File: src/rtl/mux2_rr_arbiter_pkg.sv
// Shared types for the two-input round-robin arbiter.
// The grant counters exist only when MUX2_RR_ARBITER_STATS_EN is defined.
package mux2_rr_arbiter_pkg;
    typedef logic src_t;

    localparam src_t SRC_IN0 = 1'b0;
    localparam src_t SRC_IN1 = 1'b1;

    localparam int P_CNT_NBITS = 16;
    typedef logic [P_CNT_NBITS-1:0] cnt_t;
endpackage

File: src/rtl/mux2_rr_arbiter_prio.sv
// Priority register plus combinational grant/ready for two requesters.
// Priority flips to the other requester after every accepted transfer.
module mux2_rr_prio
    import mux2_rr_arbiter_pkg::*;
(
    input  logic       clk,
    input  logic       reset,
    input  logic [1:0] i_vals,
    input  logic       i_can_load,
    input  logic       i_xfer,
    output logic [1:0] o_grant,
    output logic [1:0] o_rdy,
    output src_t       o_sel
);
    src_t r_prio;

    always_ff @(posedge clk or posedge reset) begin
        if (reset)       r_prio <= SRC_IN0;
        else if (i_xfer) r_prio <= ~o_sel;
    end

    // With no requester, sel parks on prio; the mux output is unused then.
    always_comb begin
        o_grant = 2'b00;
        o_sel   = r_prio;
        case (i_vals)
            2'b01: begin o_grant = 2'b01; o_sel = SRC_IN0; end
            2'b10: begin o_grant = 2'b10; o_sel = SRC_IN1; end
            2'b11: o_grant = r_prio ? 2'b10 : 2'b01;
            default: ;
        endcase
    end

    assign o_rdy = o_grant & {2{i_can_load}};
endmodule

File: src/rtl/vc_mux2.sv
// Plain two-input mux used as the shared data path.
module vc_Mux2 #(
    parameter int p_nbits = 32
) (
    input  logic [p_nbits-1:0] in0,
    input  logic [p_nbits-1:0] in1,
    input  logic               sel,
    output logic [p_nbits-1:0] out
);
    assign out = sel ? in1 : in0;
endmodule

File: src/rtl/mux2_rr_arbiter.sv
// Round-robin arbiter feeding a one-entry registered output buffer.
// Define MUX2_RR_ARBITER_STATS_EN to add saturating per-input grant counters.
module mux2_rr_arbiter
    import mux2_rr_arbiter_pkg::*;
#(
    parameter int p_nbits     = 32,
    parameter int p_cnt_nbits = 16
) (
    input  logic               clk,
    input  logic               reset,
    input  logic               in0_val,
    output logic               in0_rdy,
    input  logic [p_nbits-1:0] in0_msg,
    input  logic               in1_val,
    output logic               in1_rdy,
    input  logic [p_nbits-1:0] in1_msg,
    output logic               out_val,
    input  logic               out_rdy,
    output logic [p_nbits-1:0] out_msg,
    output logic               out_src
`ifdef MUX2_RR_ARBITER_STATS_EN
    ,
    input  logic                   clr_cnt,
    output logic [p_cnt_nbits-1:0] cnt0,
    output logic [p_cnt_nbits-1:0] cnt1
`endif
);
    logic [1:0]         w_grant;
    logic [1:0]         w_rdy;
    src_t               w_sel;
    logic               w_can_load;
    logic               w_xfer;
    logic [p_nbits-1:0] w_mux_out;

    logic               r_out_val;
    logic [p_nbits-1:0] r_out_msg;
    src_t               r_out_src;

    assign w_can_load = !r_out_val || out_rdy;
    assign w_xfer     = |w_rdy;

    mux2_rr_prio u_prio (
        .clk        (clk),
        .reset      (reset),
        .i_vals     ({in1_val, in0_val}),
        .i_can_load (w_can_load),
        .i_xfer     (w_xfer),
        .o_grant    (w_grant),
        .o_rdy      (w_rdy),
        .o_sel      (w_sel)
    );

    vc_Mux2 #(.p_nbits(p_nbits)) u_mux (
        .in0 (in0_msg),
        .in1 (in1_msg),
        .sel (w_sel),
        .out (w_mux_out)
    );

    // A load wins over a drain, giving full throughput on back-to-back traffic.
    always_ff @(posedge clk or posedge reset) begin
        if (reset) begin
            r_out_val <= 1'b0;
            r_out_msg <= '0;
            r_out_src <= SRC_IN0;
        end else if (w_xfer) begin
            r_out_val <= 1'b1;
            r_out_msg <= w_mux_out;
            r_out_src <= w_sel;
        end else if (r_out_val && out_rdy) begin
            r_out_val <= 1'b0;
        end
    end

    assign in0_rdy = w_rdy[0];
    assign in1_rdy = w_rdy[1];
    assign out_val = r_out_val;
    assign out_msg = r_out_msg;
    assign out_src = r_out_src;

`ifdef MUX2_RR_ARBITER_STATS_EN
    logic [p_cnt_nbits-1:0] r_cnt0, r_cnt1;

    always_ff @(posedge clk or posedge reset) begin
        if (reset) begin
            r_cnt0 <= '0;
            r_cnt1 <= '0;
        end else if (clr_cnt) begin
            r_cnt0 <= '0;
            r_cnt1 <= '0;
        end else begin
            if (w_rdy[0] && r_cnt0 != {p_cnt_nbits{1'b1}}) r_cnt0 <= r_cnt0 + 1'b1;
            if (w_rdy[1] && r_cnt1 != {p_cnt_nbits{1'b1}}) r_cnt1 <= r_cnt1 + 1'b1;
        end
    end

    assign cnt0 = r_cnt0;
    assign cnt1 = r_cnt1;
`endif
endmodule

File: config.mk
export PLATFORM = asap7
export DESIGN_NAME = mux2_rr_arbiter
export DESIGN_NICKNAME = d
export VERILOG_FILES = /design/src/rtl/mux2_rr_arbiter_pkg.sv /design/src/rtl/mux2_rr_arbiter_prio.sv /design/src/rtl/vc_mux2.sv /design/src/rtl/mux2_rr_arbiter.sv
export SDC_FILE = /design/constraint.sdc
export NUM_CORES = 1
export LEC_CHECK = 0
export ABC_AREA = 1
export BUFFER_PORTS_ARGS = -buffer_cell BUFx3_ASAP7_75t_R
export CORE_ASPECT_RATIO = 0.6
export CORE_MARGIN = 1.5
export CORE_UTILIZATION = 48
export CORNER = BC
export DETAILED_ROUTE_END_ITERATION = 12
export GPL_TIMING_DRIVEN = 0
export PLACE_DENSITY = 0.83
export SLEW_MARGIN = 40
export SYNTH_ARGS = -nofsm -noshare
export SYNTH_HDL_FRONTEND = slang
export SYNTH_SLANG_ARGS = --single-unit
File: constraint.sdc
# times in ps, capacitances in fF
create_clock -name clk -period 180 [get_ports clk]
set_clock_uncertainty 5 [all_clocks]
set_input_delay 27 -clock clk [delete_from_list [all_inputs] [get_ports clk]]
set_output_delay 27 -clock clk [all_outputs]
set_load 10 [all_outputs]
---- Word-level counts from Yosys, hierarchy flattened ----
Cells that the tools add are included.
W data, S select, Z words.
word-level totals
  output and inout port bits .............. 36
  register bits after elaboration ......... 35
  ROM bits ................................ 0
  word-level logic and storage cells ...... 20
  input bits .............................. 69
  latch bits .............................. 0
  memories ................................ 0
  memory bits (writable) .................. 0
operators by class
  eq/ne operators ......................... 3
  divide/modulo/power cells ............... 0
  mux-type cells .......................... 6
  add/sub/neg operators ................... 0
  multiply operators ...................... 0
  $lt $le $gt $ge ......................... 0
  reductions and logical operators ........ 5
  shift-type cells ........................ 0
  bitwise gates (word level) .............. 2
operator list
  kind                  number
  $mux W32              1
  $pmux W2 S3           1
  $eq A2 B2 Y1 const B  2
  $and A2 B2 Y2         1
  $eq A2 B1 Y1 const B  1
  $mux W1               2
  $mux W2               1
  $pmux W1 S2           1
  $reduce_bool A2 Y1    1
  $reduce_or A2 Y1      1
  $logic_and A1 B1 Y1   1
  $logic_not A1 Y1      1
  $logic_or A1 B1 Y1    1
  $not A1 Y1            1

---- Depth between registers and ports, before layout ----
Gate-level depths: netlist of run 1.
  word-level depth ........................ 5
  mapped depth ............................ 8
  depth with buffers taken out ............ 6

---- Modules after synthesis ----
Synthesis of run 1 repeated with hierarchy kept, for this count alone.
second synthesis, totals
  cells, all modules ...................... 272
  area total of the unflattened synthesis .. 39.031 um^2
by module, submodules not included
  module           cells an instance  area an instance (um^2)  sequential area each (um^2)  instances
  mux2_rr_arbiter  153                23.722                   12.889                       1
  vc_Mux2          104                13.574                   0.000                        1
  mux2_rr_prio     15                 1.735                    0.379                        1

---- Least setup slack after synthesis of run 1 ----
OpenSTA, ideal clock, no wires.
  kind .................................... flip-flop to flip-flop
  from .................................... reg u_prio.r_prio
  to ...................................... reg r_out_msg[0] (netlist: out_msg[0])
  stages on the path, launching flop included .. 9
  required time ........................... 160.1 ps
  path buffers ............................ 2
  clock period less this slack ............ 183.2 ps
  arrival ................................. 163.3 ps
  library setup time ...................... 14.9 ps
  setup slack ............................. -3.2 ps
  cells stage by stage .................... DFFASRHQNx1 INVx2 OAI21x1 AOI21x1 BUFx6f INVx6 BUFx12f NAND2x2 NAND2x2
on the way
  longest elaborated chain between the ends .. 4
  elaborated cells between the ends (all ways) .. 6
  classes of those cells .................. 4 x mux; 1 x bitwise; 1 x reduce/logical
ends and longest elaborated chain
  what                    line                        text
  from (decl)             mux2_rr_arbiter_prio.sv:15  src_t r_prio;
  from (signal assigned)  mux2_rr_arbiter_prio.sv:19  else if (i_xfer) r_prio <= ~o_sel;
  $mux W2                 mux2_rr_arbiter_prio.sv:29  2'b11: o_grant = r_prio ? 2'b10 : 2'b01;
  $pmux W2 S3             mux2_rr_arbiter_prio.sv:26  case (i_vals)
  $and A2 B2 Y2           mux2_rr_arbiter_prio.sv:34  assign o_rdy = o_grant & {2{i_can_load}};
  $reduce_or A2 Y1        mux2_rr_arbiter.sv:40       assign w_xfer = |w_rdy;
  to (signal assigned)    mux2_rr_arbiter.sv:68       r_out_msg <= w_mux_out;
  to (decl)               mux2_rr_arbiter.sv:36       logic [p_nbits-1:0] r_out_msg;
Parallel ways exist; a longest one is shown, timed or not.
A chain may end at the register's enable or synchronous reset.

---- Final worst setup path of run 1 ----
  from .................................... reg u_prio.r_prio
  to ...................................... out in1_rdy
on the way
  longest elaborated chain between the ends .. 3
ends and longest elaborated chain
  what           line                        text
  $mux W2        mux2_rr_arbiter_prio.sv:29
  $pmux W2 S3    mux2_rr_arbiter_prio.sv:26
  $and A2 B2 Y2  mux2_rr_arbiter_prio.sv:34
  to (decl)      mux2_rr_arbiter.sv:15       output logic in1_rdy,
No other way between the ends.

==> run summary, run 1 <==
Failing checks: setup timing
Core area: 83.8 µm²
Worst slew pin tran: 123 ps
Synth area leaders: DFFASRHQNx1 (32%), NAND2x2 (20%), AOI21x1 (18%), INVx1 (11%), OAI21x1 (9.6%)
Synth Instances: 329
Worst path required time: 148 ps
R2R depth: 7
Final Hold Vio Count: 0
Cell area after layout: 55.3 µm²
Mean Syn Cell Area: 0.125 µm²
Clock-pin slew on the worst setup and hold paths: 16 ps
First-pass GRT wire length: 1470 µm
Static leakage: 0.0296 µW
CTS tree: done
# clock sinks: 35
Row count: 26
RSZ-0062 raised after global routing: true
Crit end category: output pin
Drt wl/cell: 1.74 µm
Drt drc: 0
Yosys Warn Count: 1
M3 routed WL: 392 µm
Die Ht: 10.2 µm
Adder-Cell Fraction of Synth Area: 0%
Hold Buf Count CTS: 0
Vias in the first global route: 3112
Register area share after synthesis: 32.3%
HPWL Detailed: 751 µm
Syn-to-layout area delta: 34.4%
Post-synth top area share: 32.3%
Post-synthesis async set-or-reset flop share: 100%
Cell total after placement: 519
Outcome: finished with violations
HP Start: in1_msg[16]
Synth Flop Type: DFFASRHQNx1
Routed wire length: 925 µm
HP Class: in -> reg
Min Hold Slack: 2.03 ps
Setup ws final: -7.01 ps
Die area: 152 µm²
Final net count: 551
Relative slew slack: 61.4%
Reg-to-reg startpoint: u_prio.r_prio
R2R Path End: out_msg[22]
Via count: 3252
R2R setup slack: 0.9 ps
Max_cap viols: 0
Root buf cell: BUFx4
CTS max path bufs: 2
Final core utilization: 66.0%
Routed Antenna Nets: 0
ANT cells: 0
CP Data Arrival Time: 155 ps
Synthesized cell area: 41.1 µm²
Io pins: 105
Die width: 15.0 µm
Fill cell count: 435
Yosys top cell by area: DFFASRHQNx1
Fin. max-slew vios: 0
Grt ovf: 0
Number of I/O port buffers: 104
Top cells by count, synth: INVx1 (101), AOI21x1 (65), NAND2x2 (56)
WL M4: 117 µm
Yosys reg bits: 35
Min cycle time layout: 187 ps
Post-synthesis simple-gate area fraction: 22.8%
H-tree depth: 2
DRC marker count from the first detailed-route iteration: 32
Maximum clock frequency: 5.35 GHz
Pre-CTS setup slack: -12.6 ps
Share of cells above drive strength 1: 41.2%
CP max FO: 3
Worst VDD drop: 7860 µV
Sink of the worst hold path: out_msg[16]
Gp weighted congestion: 0.543
Fin crit share: 104%
Startpoint Class: flop
Layout Cells excl Fill: 533
Compound-Gate Fraction of Synth Area: 28.5%
Post-synthesis xor/xnor area fraction: 0%
Synth unique cells: 18
Gr usage total: 7.69%
Skew-Pair Late Insertion Delay: 40 ps
Largest net degree at the start of global routing: 36
Routed vias/inst: 6.10
Hold Path Depth: 5
Total CTS buffers: 5
Most common cell in the synthesized netlist: INVx1
Setup-failing EPs final: 2
Initial DRT Pass Iterations: 2
Post-DP Area: 53.4 µm²
Largest family of logic cells by synthesized area: compound AO/OA/AOI/OAI gates
WL M2: 348 µm
Initial Util: 49.1%
CP Class: reg -> out
Pwr dens: 33700 nW/µm²
[stage by stage]
stage	power, µW	TNS [ps]
6_report	1870	-9.56
5_1_grt	1930	-37.6
4_1_cts	1860	-10.5
3_5_place_dp	1680	-338
3_3_place_gp	1670	-295
2_1_floorplan	1420	-14.7
[placed cells by master, fill, tap and decap left out, types with 2 or more instances in the layout]
cell type    count
BUFx6f          10
BUFx4            5
OAI21x1         34
BUFx4f           3
INVx2            2
TIEHIx1         35
BUFx3          113
BUFx2            3
DFFASRHQNx1     35
BUFx12f          3
NAND2x2         56
INVx1          100
NOR2x1           3
NAND2x1         10
AOI21x1         65
[worst max path at each step]
| stage | endpoint | depth (start not counted) | slack, ps | startpoint |
|---|---|---|---|---|
| after global routing | in1_rdy | 4 | -13 | u_prio.r_prio |
| after CTS | in1_rdy | 4 | -8 | u_prio.r_prio |
| final | in1_rdy | 4 | -7 | u_prio.r_prio |
| after detailed placement | out_msg[4] | 8 | -13 | u_prio.r_prio |
| after floorplan | out_msg[25] | 8 | -0.6 | u_prio.r_prio |
| after global placement | out_msg[24] | 7 | -11 | u_prio.r_prio |
[critical path, stage by stage, from the launching register on]
cell	delay [ps]
DFFASRHQNx1	51
INVx2	9
OAI21x1	16
NOR2x1	16
BUFx6f	20
[sequential cells by signal, indices dropped and copies added (netlist names)]
name and flops:
out_msg 32, out_src 1, out_val 1, u_prio.r_prio 1
[cells by family after synthesis]
family,count (synthesis)
AO/OA/AOI/OAI,101
buffers and inverters,122
flip-flops,35
other,1
AND/OR/NAND/NOR,70
[area by class of cell]
cell class / count / area [µm²] / area share, %
timing repair buffer: 112 / 9.97 / 18.0
sequential: 35 / 13.3 / 24.0
clock buffer: 6 / 0.583 / 1.05
tie: 35 / 1.53 / 2.77
buffer: 19 / 2.65 / 4.80
inverter: 103 / 4.64 / 8.39
multi-input combinational: 171 / 21.1 / 38.2
tap: 52 / 1.52 / 2.74
[power breakdown]
part	switching, µW	internal [µW]	total (µW)
clock network	92.2	73.8	166
logic	850	416	1270
registers	32.0	402	434
[what timing repair did]
item | CTS | global route
setup buffers | 4 | 2
gates resized for setup | 10 | 20
endpoints found under the setup margin | 34 | 26
pin swaps | 2 | 1
cloned | 0 | 2
[layer usage]
metal	part of all wire (%)	GRT usage, %
M2	38	17.1
M5	7.1	3.02
M3	42	13.7
M4	13	4.05
M7	0	0
M6	0	0
Power figures use the tool's default switching activity.
==> run 2, diff against run 1 <==
==> constraint.sdc (replaced) <==
# times in ps, capacitances in fF
create_clock -name clk -period 170 [get_ports clk]
set_clock_uncertainty 5 [all_clocks]
set_input_delay 25.5 -clock clk [delete_from_list [all_inputs] [get_ports clk]]
set_output_delay 25.5 -clock clk [all_outputs]
set_load 10 [all_outputs]
==> run 2 against run 1 <==
The flow still finishes with violations (setup timing). Sequential share of layout area fell by 0.61 points. Global-route usage rose by 0.14 points. First-iteration DRC count rose by 91%. Cell area rose by 2.6%. Highest routed layer unchanged. Power rose by 11%. Largest cell class unchanged. Setup slack got worse by 17 ps. Worst hold slack got worse by 0.48 ps. Sequential cell count did not move. Critical path depth rose by 5. Register-to-register slack got worse by 24 ps.
==> run summary, run 2 (synthesis gave the netlist of run 1 again) <==
Via count: 3190 (was 3252)
Row count: 26 (unchanged)
Routed wire length: 947 µm (was 925 µm)
Drt drc: 0 (unchanged)
First-pass GRT wire length: 1500 µm (was 1470 µm)
Routed vias/inst: 5.89 (was 6.10)
Fin Setup TNS: -747 ps (was -9.56 ps)
Switching Fraction: 50.9% (was 52.2%)
Die width: 15.0 µm (unchanged)
Setup ws final: -23.5 ps (was -7.01 ps)
Min Hold Slack: 1.55 ps (was 2.03 ps)
Skew-Pair Late Insertion Delay: 42 ps (was 40 ps)
CP Data Arrival Time: 218 ps (was 155 ps)
Syn-to-layout area delta: 37.9% (was 34.4%)
HP Class: in -> reg (unchanged)
Die Ht: 10.2 µm (unchanged)
Leading cell types in the layout, fill and taps excluded: BUFx3 (109), INVx1 (100), AOI21x1 (65) (was BUFx3 (113), INVx1 (100), AOI21x1 (65))
Setup-failing EPs final: 37 (was 2)
Pint: 1020 µW (was 891 µW)
Leading cell type in the layout, fill and taps excluded: BUFx3 (unchanged)
Static leakage: 0.0308 µW (was 0.0296 µW)
Maximum clock frequency: 5.17 GHz
Max reg flops: 32 (unchanged)
Total CTS buffers: 5 (unchanged)
Initial Util: 49.1% (unchanged)
WL M2: 355 µm (was 348 µm)
RSZ-0062 raised after global routing: true (unchanged)
Combinational power share: 65.9% (was 67.9%)
Root buf cell: BUFx4 (unchanged)
Psw: 1060 µW (was 974 µW)
Final Hold Vio Count: 0 (unchanged)
WL M4: 121 µm (was 117 µm)
Min cycle time layout: 194 ps
Clock-pin slew on the worst setup and hold paths: 17 ps (was 16 ps)
Fin. max-slew vios: 0 (unchanged)
DRC marker count from the first detailed-route iteration: 61 (was 32)
Vias in the first global route: 3180 (was 3112)
Worst slew pin tran: 126 ps (was 123 ps)
Drt wl/cell: 1.75 µm (was 1.74 µm)
Sequential power share: 22.0% (was 23.2%)
Grt ovf: 0 (unchanged)
Final core utilization: 67.7% (was 66.0%)
Share of cells above drive strength 1: 42.9% (was 41.2%)
M3 routed WL: 399 µm (was 392 µm)
Final net count: 558 (was 551)
# clock sinks: 35 (unchanged)
Crit end category: flop (was output pin)
Startpoint Class: flop (unchanged)
Clock group share of total power: 12.1% (was 8.9%)
Die area: 152 µm² (unchanged)
Gp weighted congestion: 0.549 (was 0.543)
Overall power: 2080 µW (was 1870 µW)
Largest net degree at the start of global routing: 36 (unchanged)
Core area: 83.8 µm² (unchanged)
Gr usage total: 7.84% (was 7.69%)
Number of I/O port buffers: 104 (unchanged)
Failing checks: setup timing (unchanged)
CTS max path bufs: 2 (unchanged)
Io pins: 105 (unchanged)
Fin crit share: 114%
Pwr dens: 36600 nW/µm² (was 33700 nW/µm²)
Initial DRT Pass Iterations: 4 (was 2)
ANT cells: 0 (unchanged)
CTS tree: done (unchanged)
Relative slew slack: 60.5% (was 61.4%)
HPWL Detailed: 746 µm (was 751 µm)
Pre-CTS setup slack: -23.3 ps (was -12.6 ps)
Max_cap viols: 0 (unchanged)
R2R setup slack: -24 ps (was 0.9 ps)
Outcome: finished with violations (unchanged)
CP Class: reg -> reg (was reg -> out)
CP max FO: 7 (was 3)
Worst VDD drop: 8730 µV (was 7860 µV)
H-tree depth: 2 (unchanged)
Worst path required time: 194 ps (was 148 ps)
Routed Antenna Nets: 0 (unchanged)
[run 2: cell count changes in the layout (fill, tap and decap cells not counted), moves of 3 or more]
cell / previous run / this run
NAND2x2: 56 / 59
NAND2x1: 10 / 7
BUFx3: 113 / 109
BUFx4f: 3 / 0
BUFx12f: 3 / 7
BUFx2: 3 / 15
BUFx6f: 10 / 7
[run 2: power by group through the flow]
| stage | Combinational [µW] | Clock, µW | Sequential (µW) |
|---|---|---|---|
| after floorplan | 1040 | 0 | 463 |
| after global placement | 1300 | 0 | 466 |
| after detailed placement | 1310 | 0 | 467 |
| after CTS | 1370 | 255 | 459 |
| after global routing | 1410 | 267 | 462 |
| final | 1370 | 251 | 458 |
[run 2: timing repair]
item / in CTS / in global routing
pin swaps: 6 / 9
endpoints found under the setup margin: 37 / 37
gates cloned: 3 / 0
resized for setup: 19 / 1
setup buffers: 8 / 1
hold endpoints to repair: 0 / 4
hold buffers: 0 / 3
[run 2: layer usage]
metal	GRT usage, %	up-vias	part of all wire, %
M1	-	1249	-
M2	17.0	1675	37
M3	13.6	199	42
M4	4.56	67	13
M5	3.59	0	7.3
M6	0	0	0
M7	0	-	0
[run 2: stage by stage]
stage               cell area [µm²]  cells
floorplan                      42.8    363
detailed placement             53.4    519
finish                         56.7    542
global route                   56.7    542
global placement               53.4    519
CTS                            56.3    538
[run 2: path summary, 6_finish.rpt]
check | startpoint | to | depth (start not counted)
min in group asynchronous | reset | out_msg[8] | 3
max in group asynchronous | reset | out_msg[18] | 3
worst max-delay path | u_prio.r_prio | out_msg[11] | 9
worst max register to register | u_prio.r_prio | out_msg[11] | 9
worst min-delay path | in1_msg[24] | out_msg[24] | 5
worst min register to register | out_msg[21] | out_msg[21] | 3
[run 2: layout make-up]
type / count / area, µm²
sequential: 35 / 13.3
tie: 35 / 1.53
timing repair buffer: 119 / 10.9
tap: 52 / 1.52
inverter: 103 / 4.64
clock inverter: 1 / 0.0729
clock buffer: 7 / 0.919
buffer: 19 / 2.60
multi-input combinational: 171 / 21.3
fill: 476 / 27.0
[run 2: worst max-delay path, cell delays in order (launching register included)]
cell and delay [ps]:
DFFASRHQNx1 52, INVx2 9, OAI21x1 17, BUFx6f 16, AOI21x1 8, BUFx6f 20
INVx8 13, BUFx6f 19, NAND2x2 9, NAND2x2 7
